$ cat src/rtl/lfsr_agu_burst.sv
// Burst address generator driven by a Fibonacci LFSR with configurable width and taps.
// Supports parallel/serial seeding, valid/ready bursts, period-wrap detection and all-zero lock-up recovery.
module lfsr_agu_burst #(
  parameter int               WIDTH        = 14,
  parameter logic [WIDTH-1:0] TAPS         = 14'h3802,
  parameter logic [WIDTH-1:0] SEED_DEFAULT = WIDTH'(1),
  parameter int               LEN_W        = 16
) (
  input  logic             clk,
  input  logic             rst,
  input  logic             seed_load,
  input  logic [WIDTH-1:0] seed_in,
  input  logic             ser_en,
  input  logic             ser_in,
  input  logic             start,
  input  logic [LEN_W-1:0] burst_len,
  input  logic             addr_ready,
  output logic             addr_valid,
  output logic [WIDTH-1:0] addr,
  output logic             addr_last,
  output logic             busy,
  output logic             done,
  output logic             wrap,
  output logic             lockup_err
);

  typedef enum logic {S_IDLE = 1'b0, S_RUN = 1'b1} state_t;

  state_t           r_fsm;
  logic [WIDTH-1:0] r_state;
  logic [WIDTH-1:0] r_seed;
  logic [LEN_W-1:0] r_rem;
  logic             r_done;
  logic             r_wrap;
  logic             r_lock;

  state_t           w_fsm_n;
  logic [WIDTH-1:0] w_state_n;
  logic [WIDTH-1:0] w_seed_n;
  logic [LEN_W-1:0] w_rem_n;
  logic             w_done_n;
  logic             w_wrap_n;
  logic             w_lock_n;
  logic             w_fb;
  logic [WIDTH-1:0] w_adv;
  logic [WIDTH-1:0] w_ser;

  // bit0 is stage 1; new feedback enters at the bottom as the register shifts up
  assign w_fb  = ^(r_state & TAPS);
  assign w_adv = {r_state[WIDTH-2:0], w_fb};
  assign w_ser = {r_state[WIDTH-2:0], ser_in};

  always_comb begin
    w_fsm_n   = r_fsm;
    w_state_n = r_state;
    w_seed_n  = r_seed;
    w_rem_n   = r_rem;
    w_done_n  = 1'b0;
    w_wrap_n  = 1'b0;
    w_lock_n  = r_lock;
    case (r_fsm)
      S_IDLE: begin
        if (seed_load) begin
          if (seed_in != '0) begin
            w_state_n = seed_in;
            w_seed_n  = seed_in;
            w_lock_n  = 1'b0;
          end else begin
            w_state_n = SEED_DEFAULT;
            w_seed_n  = SEED_DEFAULT;
            w_lock_n  = 1'b1;
          end
        end else if (ser_en) begin
          w_state_n = w_ser;
          w_seed_n  = w_ser;
        end else if (start) begin
          if (r_state == '0) begin
            // a zero state would lock the LFSR forever: recover and refuse the burst
            w_state_n = SEED_DEFAULT;
            w_seed_n  = SEED_DEFAULT;
            w_lock_n  = 1'b1;
            w_done_n  = 1'b1;
          end else if (burst_len == '0) begin
            w_done_n  = 1'b1;
          end else begin
            w_rem_n   = burst_len;
            w_fsm_n   = S_RUN;
          end
        end
      end
      S_RUN: begin
        if (addr_ready) begin
          w_state_n = w_adv;
          w_rem_n   = r_rem - LEN_W'(1);
          w_wrap_n  = (w_adv == r_seed);
          if (r_rem == LEN_W'(1)) begin
            w_fsm_n  = S_IDLE;
            w_done_n = 1'b1;
          end
        end
      end
      default: w_fsm_n = S_IDLE;
    endcase
  end

  always_ff @(posedge clk or posedge rst) begin
    if (rst) begin
      r_fsm   <= S_IDLE;
      r_state <= SEED_DEFAULT;
      r_seed  <= SEED_DEFAULT;
      r_rem   <= '0;
      r_done  <= 1'b0;
      r_wrap  <= 1'b0;
      r_lock  <= 1'b0;
    end else begin
      r_fsm   <= w_fsm_n;
      r_state <= w_state_n;
      r_seed  <= w_seed_n;
      r_rem   <= w_rem_n;
      r_done  <= w_done_n;
      r_wrap  <= w_wrap_n;
      r_lock  <= w_lock_n;
    end
  end

  assign addr       = r_state;
  assign addr_valid = (r_fsm == S_RUN);
  assign busy       = (r_fsm == S_RUN);
  assign addr_last  = (r_fsm == S_RUN) && (r_rem == LEN_W'(1));
  assign done       = r_done;
  assign wrap       = r_wrap;
  assign lockup_err = r_lock;

endmodule
$ cat config.mk
export PLATFORM = ihp-sg13g2
export DESIGN_NAME = lfsr_agu_burst
export DESIGN_NICKNAME = d
export VERILOG_FILES = /design/src/rtl/lfsr_agu_burst.sv
export SDC_FILE = /design/constraint.sdc
export NUM_CORES = 1
export LEC_CHECK = 0
export BUFFER_PORTS_ARGS = -buffer_cell sg13g2_buf_2
export CAP_MARGIN = 20
export CORE_MARGIN = 17
export CORE_UTILIZATION = 50
export CTS_CLUSTER_SIZE = 5
export DETAILED_ROUTE_END_ITERATION = 12
export PLACE_DENSITY = 0.73
export SYNTH_ARGS = -nofsm -noshare
export SYNTH_HDL_FRONTEND = slang
export SYNTH_SLANG_ARGS = --single-unit
$ cat constraint.sdc
create_clock -name clk -period 1.85 [get_ports clk]
set_clock_uncertainty 0.05 [all_clocks]
set_input_delay 0.185 -clock clk [delete_from_list [all_inputs] [get_ports clk]]
set_output_delay 0.185 -clock clk [all_outputs]
set_load 0.005 [all_outputs]
==> results of run 1 <==
==> metal layers <==
layer | wire length, microns | track usage, % | up-vias
Metal1 | - | - | 1499
Metal2 | 5950 | 20.37 | 1376
Metal3 | 5546 | 13.66 | 93
Metal4 | 587 | 0.4501 | 3
Metal5 | 22 | 0 | -
==> Yosys cell counts, types with 7 or more instances <==
cell type,n,area [sq um]
a21oi_1,7,63.50
a221oi_1,14,203.2
a22oi_1,27,292.9
and2_1,8,72.58
buf_1,12,87.09
dfrbpq_1,48,2351
inv_1,29,157.9
mux2_1,21,381.0
nand2_1,24,174.2
nand2b_1,7,63.50
nand3_1,7,63.50
nand4_1,7,76.20
nor2_1,20,145.2
nor2b_1,8,72.58
nor3_1,23,208.7
nor4_1,17,185.1
o21ai_1,24,217.7
or4_1,7,101.6
xnor2_1,11,159.7
==> layout make-up <==
| class | count | area, sq um | share of cell area, % |
|---|---|---|---|
| timing repair buffer | 93 | 780.2 | 12.43 |
| multi-input combinational | 260 | 2856 | 45.50 |
| sequential | 48 | 2351 | 37.47 |
| clock buffer | 9 | 130.6 | 2.082 |
| inverter | 29 | 157.9 | 2.515 |
==> stage by stage <==
| step | util (%) | total power, mW |
|---|---|---|
| 2_1_floorplan | - | 2.330 |
| 3_3_place_gp | 57.02 | 2.619 |
| 3_5_place_dp | 57.02 | 2.633 |
| 4_1_cts | 58.23 | 3.028 |
| 5_1_grt | 58.23 | 3.170 |
| 6_report | 58.23 | 3.017 |
==> power breakdown <==
group	internal, mW	switching (mW)
clock	0.179	0.218
sequential	1.65	0.226
combinational	0.402	0.340
total	2.23	0.784
==> final timing paths <==
kind | endpoint | slack, ps | depth (start not counted)
setup / recovery | addr[7] | 250 | 6
hold / removal | r_rem[7] | 110 | 3
max in group asynchronous | addr[3] | 1070 | 4
setup reg to reg | addr[7] | 250 | 6
hold reg to reg | r_seed[13] | 250 | 2
min in group asynchronous | r_rem[1] | 190 | 2
==> state kept, by name (all words and copies together) (netlist names) <==
signal / count
lockup_err: 1
addr_valid: 1
addr: 14
r_rem: 16
done: 1
wrap: 1
r_seed: 14
==> critical path, cell delays in order (launching register included) <==
cell and delay (ps):
dfrbpq_1 240, nor4_1 200, and2_2 190, nand3_1 100
a22oi_1 250, buf_1 250, mux2_1 210
==> cell families (layout without fill, tap and decap cells) <==
family | count (synthesis) | after routing
buffers and inverters | 53 | 131
flip-flops | 48 | 48
AO/OA/AOI/OAI | 76 | 76
AND/OR/NAND/NOR | 146 | 146
multiplexers | 21 | 21
XOR/XNOR | 17 | 17
==> summary.txt, run 1 <==
STA
  • Worst Slack Setup Final: 247.9 ps
  • Fmax: 0.6242 GHz
  • Setup TNS: 0 ps
  • Final hold violations: 0
  • Slew headroom: 83.73%
  • Fin Hold WS: 108.8 ps
  • Worst Tran Pin Value: 408.0 ps
  • # setup viols final: 0
  • Fin crit period: 1602 ps
  • Max-fanout violation count: 0
  • Pins Over Slew Limit: 0
  • Final Cycle Share: 86.60%
  • RSZ-0062 raised after global routing: no

Floorplan
  • Starting Density: 52.15%
  • Die width: 140.0 microns
  • Site row count: 27
  • Core ar.: 0.01078 sq mm
  • N_taps: 0
  • Die Y: 140.0 microns
  • IO Pins: 57
  • Die ar.: 0.01961 sq mm

Clocking
  • TritonCTS clock tree: built
  • Clk sinks: 48
  • Hold buffers post-CTS: 0
  • CTS H-tree depth: 3
  • Post_cts resized: 0
  • Max Buffers Root-to-Sink: 2
  • Root buffer cell: buf_4
  • Clock Latency Late Sink: 220 ps
  • # Post-CTS Setup Buffers: 0
  • CTS Buf Count: 9
  • Worst-path clk slew: 50 ps

Placed design
  • Hpwl dp: 9.617 mm
  • Dpl cell area: 0.006145 sq mm
  • DP Cell Count: 430
  • Buffers on Ports: 56
  • Routability cong.: 0.5382
  • Post-Place Worst Slack: 251.3 ps

Routing
  • Via count: 2,971
  • Antenna-violating nets left: 0
  • Remaining DRCs: 0
  • DR vias/cell: 6.768
  • Initial DRC Count: 237
  • DR WL/cell: 27.58 microns
  • Final wirelength: 12.11 mm
  • Initial DRT Pass Iterations: 5

Outcome
  • Run status: finished clean

Global routing
  • Initial antenna violation count: 0
  • Congestion Overflow GR: 0
  • Number of global-route vias before repair: 3,013
  • Global-route wire length before repair: 19.12 mm
  • Total Routing Usage GR: 8.415%
  • Largest net degree at the start of global routing: 9

Synthesis
  • Flops & latches, synth: 48
  • Syn Area/Cell: 15.57 sq um
  • Mux cell area share after synthesis: 6.780%
  • Post-synth cell types: 33
  • Synth warn: 1
  • Syn Nets: 398
  • Synth Flop Type: dfrbpq_1
  • Sequential area share after synthesis: 41.84%
  • Simple logic cell fraction of the synthesized area: 24.89%
  • XOR/XNOR Fraction of Synth Area: 4.391%
  • Synthesized area: 0.005621 sq mm
  • Mapped Cells: 361
  • Compound-Gate Fraction of Synth Area: 14.74%
  • Main combinational cell family by area after synthesis: simple AND/OR/NAND/NOR gates

Run
  • Max-cap violation count: 0

Critical path
  • Startpoint types: register
  • Critical path origin: addr[10]
  • WS Path Type: register to register
  • RR Startpoint: addr[10]
  • Largest fanout on the critical path: 6
  • CP required: 1910 ps
  • WP data arrival: 1660 ps
  • Crit end category: register

Finish
  • Share of cells above drive strength 1: 17.08%
  • # fillers: 610
  • Inserted Diodes: 0
  • Final Net Count: 478
  • Final Non-Filler Cells: 439
  • Design area: 0.006276 sq mm
  • Commonest cells after routing, fill and taps aside: buf_2 (58), dfrbpq_1 (48), buf_1 (35), inv_1 (29), a22oi_1 (27)
  • Commonest non-fill, non-tap cell in the layout: buf_2
  • Layout Area Growth over Synthesis: 11.65%

Power and ir drop
  • Power Density: 480.7 mW/mm^2
  • Cell leakage power: 308.7 nW
  • Worst vdd ir: 0.006110 V

Hold path
  • Hold Path Origin: burst_len[7]
  • Hold crit path type: primary input to register
No activity file was read; power rests on OpenSTA's default activity.
==> run 2, diff against run 1 <==
Settings changed: ABC_AREA set to 1.
==> summary.txt, run 2 <==
Global routing
  • Congestion Overflow GR: 0
  • Total Routing Usage GR: 8.302%
  • Initial antenna violation count: 0
  • Global-route wire length before repair: 18.45 mm
  • Number of global-route vias before repair: 3,071
  • Largest net degree at the start of global routing: 9

Clocking
  • Post_cts resized: 0
  • Clock Latency Late Sink: 230 ps
  • # Post-CTS Setup Buffers: 0
  • Root buffer cell: buf_4
  • CTS Buf Count: 9
  • Hold buffers post-CTS: 0
  • CTS H-tree depth: 3
  • Max Buffers Root-to-Sink: 2
  • Clk sinks: 48
  • Worst-path clk slew: 50 ps
  • TritonCTS clock tree: built

Synthesis
  • Top-count cell post-synth: nand2_1
  • Mapped Cells: 417
  • Flops & latches, synth: 48
  • Sequential area share after synthesis: 42.72%
  • Area leader, netlist: dfrbpq_1
  • Syn Area/Cell: 13.20 sq um
  • XOR/XNOR Fraction of Synth Area: 2.637%
  • Synth warn: 1
  • Post-synth top area share: 42.72%
  • Mux cell area share after synthesis: 0%
  • Synth area leaders: dfrbpq_1 (43%), nand2_1 (11%), o21ai_1 (9.9%)
  • Post-synth cell types: 28
  • Simple logic cell fraction of the synthesized area: 29.17%
  • Main combinational cell family by area after synthesis: simple AND/OR/NAND/NOR gates
  • Synth Flop Type: dfrbpq_1
  • Syn Nets: 454
  • Compound-Gate Fraction of Synth Area: 16.27%
  • Synth cell count leaders: nand2_1 (83), o21ai_1 (60), dfrbpq_1 (48)
  • Synthesized area: 0.005505 sq mm

Floorplan
  • Starting Density: 51.55%
  • Core ar.: 0.01068 sq mm
  • N_taps: 0
  • Die Y: 138.9 microns
  • Site row count: 27
  • IO Pins: 57
  • Die ar.: 0.01930 sq mm
  • Die width: 138.9 microns

STA
  • Pins Over Slew Limit: 0
  • Worst Tran Pin Value: 316.8 ps
  • Final hold violations: 0
  • Slew headroom: 87.36%
  • Fin crit period: 1442 ps
  • RSZ-0062 raised after global routing: no
  • Setup TNS: 0 ps
  • Worst Slack Setup Final: 407.6 ps
  • # setup viols final: 0
  • Max-fanout violation count: 0
  • Fmax: 0.6933 GHz
  • Final Cycle Share: 77.97%

Finish
  • Final Net Count: 534
  • Commonest cells after routing, fill and taps aside: nand2_1 (83), o21ai_1 (60), buf_2 (58), dfrbpq_1 (48), inv_1 (46)
  • Share of cells above drive strength 1: 18.18%
  • Biggest register: r_rem
  • Design area: 0.006160 sq mm
  • Commonest non-fill, non-tap cell in the layout: nand2_1
  • Inserted Diodes: 0
  • Max reg flops: 16
  • Layout Area Growth over Synthesis: 11.90%

Power and ir drop
  • Cell leakage power: 302.8 nW
  • Worst vdd ir: 0.006760 V
  • Power Density: 628.8 mW/mm^2

Routing
  • DR vias/cell: 5.952
  • Final wirelength: 11.39 mm
  • Initial DRC Count: 202
  • Remaining DRCs: 0
  • Via count: 2,946
  • DR WL/cell: 23.01 microns
  • Antenna-violating nets left: 0
  • Initial DRT Pass Iterations: 4

Critical path
  • WS Path Type: register to primary output
  • Startpoint types: register
  • RR Startpoint: addr[0]
  • CP required: 1620 ps
  • Largest fanout on the critical path: 4
  • Worst R2R Path Depth: 11
  • FF-to-FF setup slack: 470 ps
  • Critical path origin: r_rem[6]
  • Worst Setup EP: addr_last
  • Worst reg2reg endpoint: addr[3]
  • WP data arrival: 1210 ps
  • Crit end category: primary output

Placed design
  • Dpl cell area: 0.006029 sq mm
  • Hpwl dp: 9.280 mm
  • Post-Place Worst Slack: 488.1 ps
  • Routability cong.: 0.4946
  • Buffers on Ports: 56

Hold path
  • Hold crit path type: primary input to register
  • Hold Path Origin: burst_len[9]

Run
  • Max-cap violation count: 0

Outcome
  • Run status: finished clean
[run 2: cell types whose count changed after synthesis, moves of 6 or more]
| cell | change |
|---|---|
| a221oi_1 | -14 |
| or4_1 | -7 |
| nand3_1 | +24 |
| nand2_2 | +11 |
| o21ai_1 | +36 |
| nor2_1 | +23 |
| nor3_1 | -21 |
| mux2_1 | -21 |
| or2_1 | -6 |
| nand2_1 | +59 |
| nor4_1 | -17 |
| inv_1 | +17 |
[run 2: where the power goes]
part	internal [mW]	switching (mW)	total [mW]
logic	0.526	0.701	1.23
registers	1.97	0.275	2.25
clock network	0.179	0.220	0.399
total	2.68	1.20	3.87
[run 2: layer usage]
metal | GRT usage [%] | vias to the layer above | routed length, microns
Metal1 | - | 1558 | -
Metal2 | 19.52 | 1331 | 5540
Metal3 | 14.14 | 57 | 5456
Metal4 | 0.1683 | 0 | 396
Metal5 | 0 | - | 0
[run 2: worst min-delay path by stage]
stage	slack, ps	cells after the start	to
2_1_floorplan	220	2	r_rem[14]
3_3_place_gp	230	2	r_rem[14]
3_5_place_dp	230	2	lockup_err
4_1_cts	140	5	r_rem[9]
5_1_grt	130	5	r_rem[9]
6_report	150	5	r_rem[9]
[run 2: cells by family (layout without fill, tap and decap cells)]
family,Yosys count,count (layout)
AOI/OAI and AO/OA,94,94
xor gates and xnor gates,10,10
buffers and inverters,69,147
DFF,48,48
and+or+nand+nor,196,196
[run 2: final cells by class]
| cell class | instances | area [sq um] |
|---|---|---|
| Clock buffer | 9 | 130.6 |
| Fill cell | 622 | 4520 |
| Inverter | 50 | 286.7 |
| Multi-Input combinational cell | 300 | 2647 |
| Sequential cell | 48 | 2351 |
| Timing Repair Buffer | 88 | 743.9 |
[run 2: metrics by stage]
stage          total power, mW  utilization, %  hold WS, ps  std cells
2_1_floorplan            3.069               -        216.1        417
3_3_place_gp             3.446           56.46        231.1        486
3_5_place_dp             3.480           56.46        232.0        486
4_1_cts                  3.876           57.68        138.1        495
5_1_grt                  4.116           57.68        129.5        495
6_report                 3.873           57.68        151.1        495
[run 2: critical path: stages, from the launching register on]
cell and delay [ps]:
dfrbpq_1 210, nor2_1 80, nand3_1 170, nor2_2 150
nand4_1 180, nor2_1 90, buf_2 100
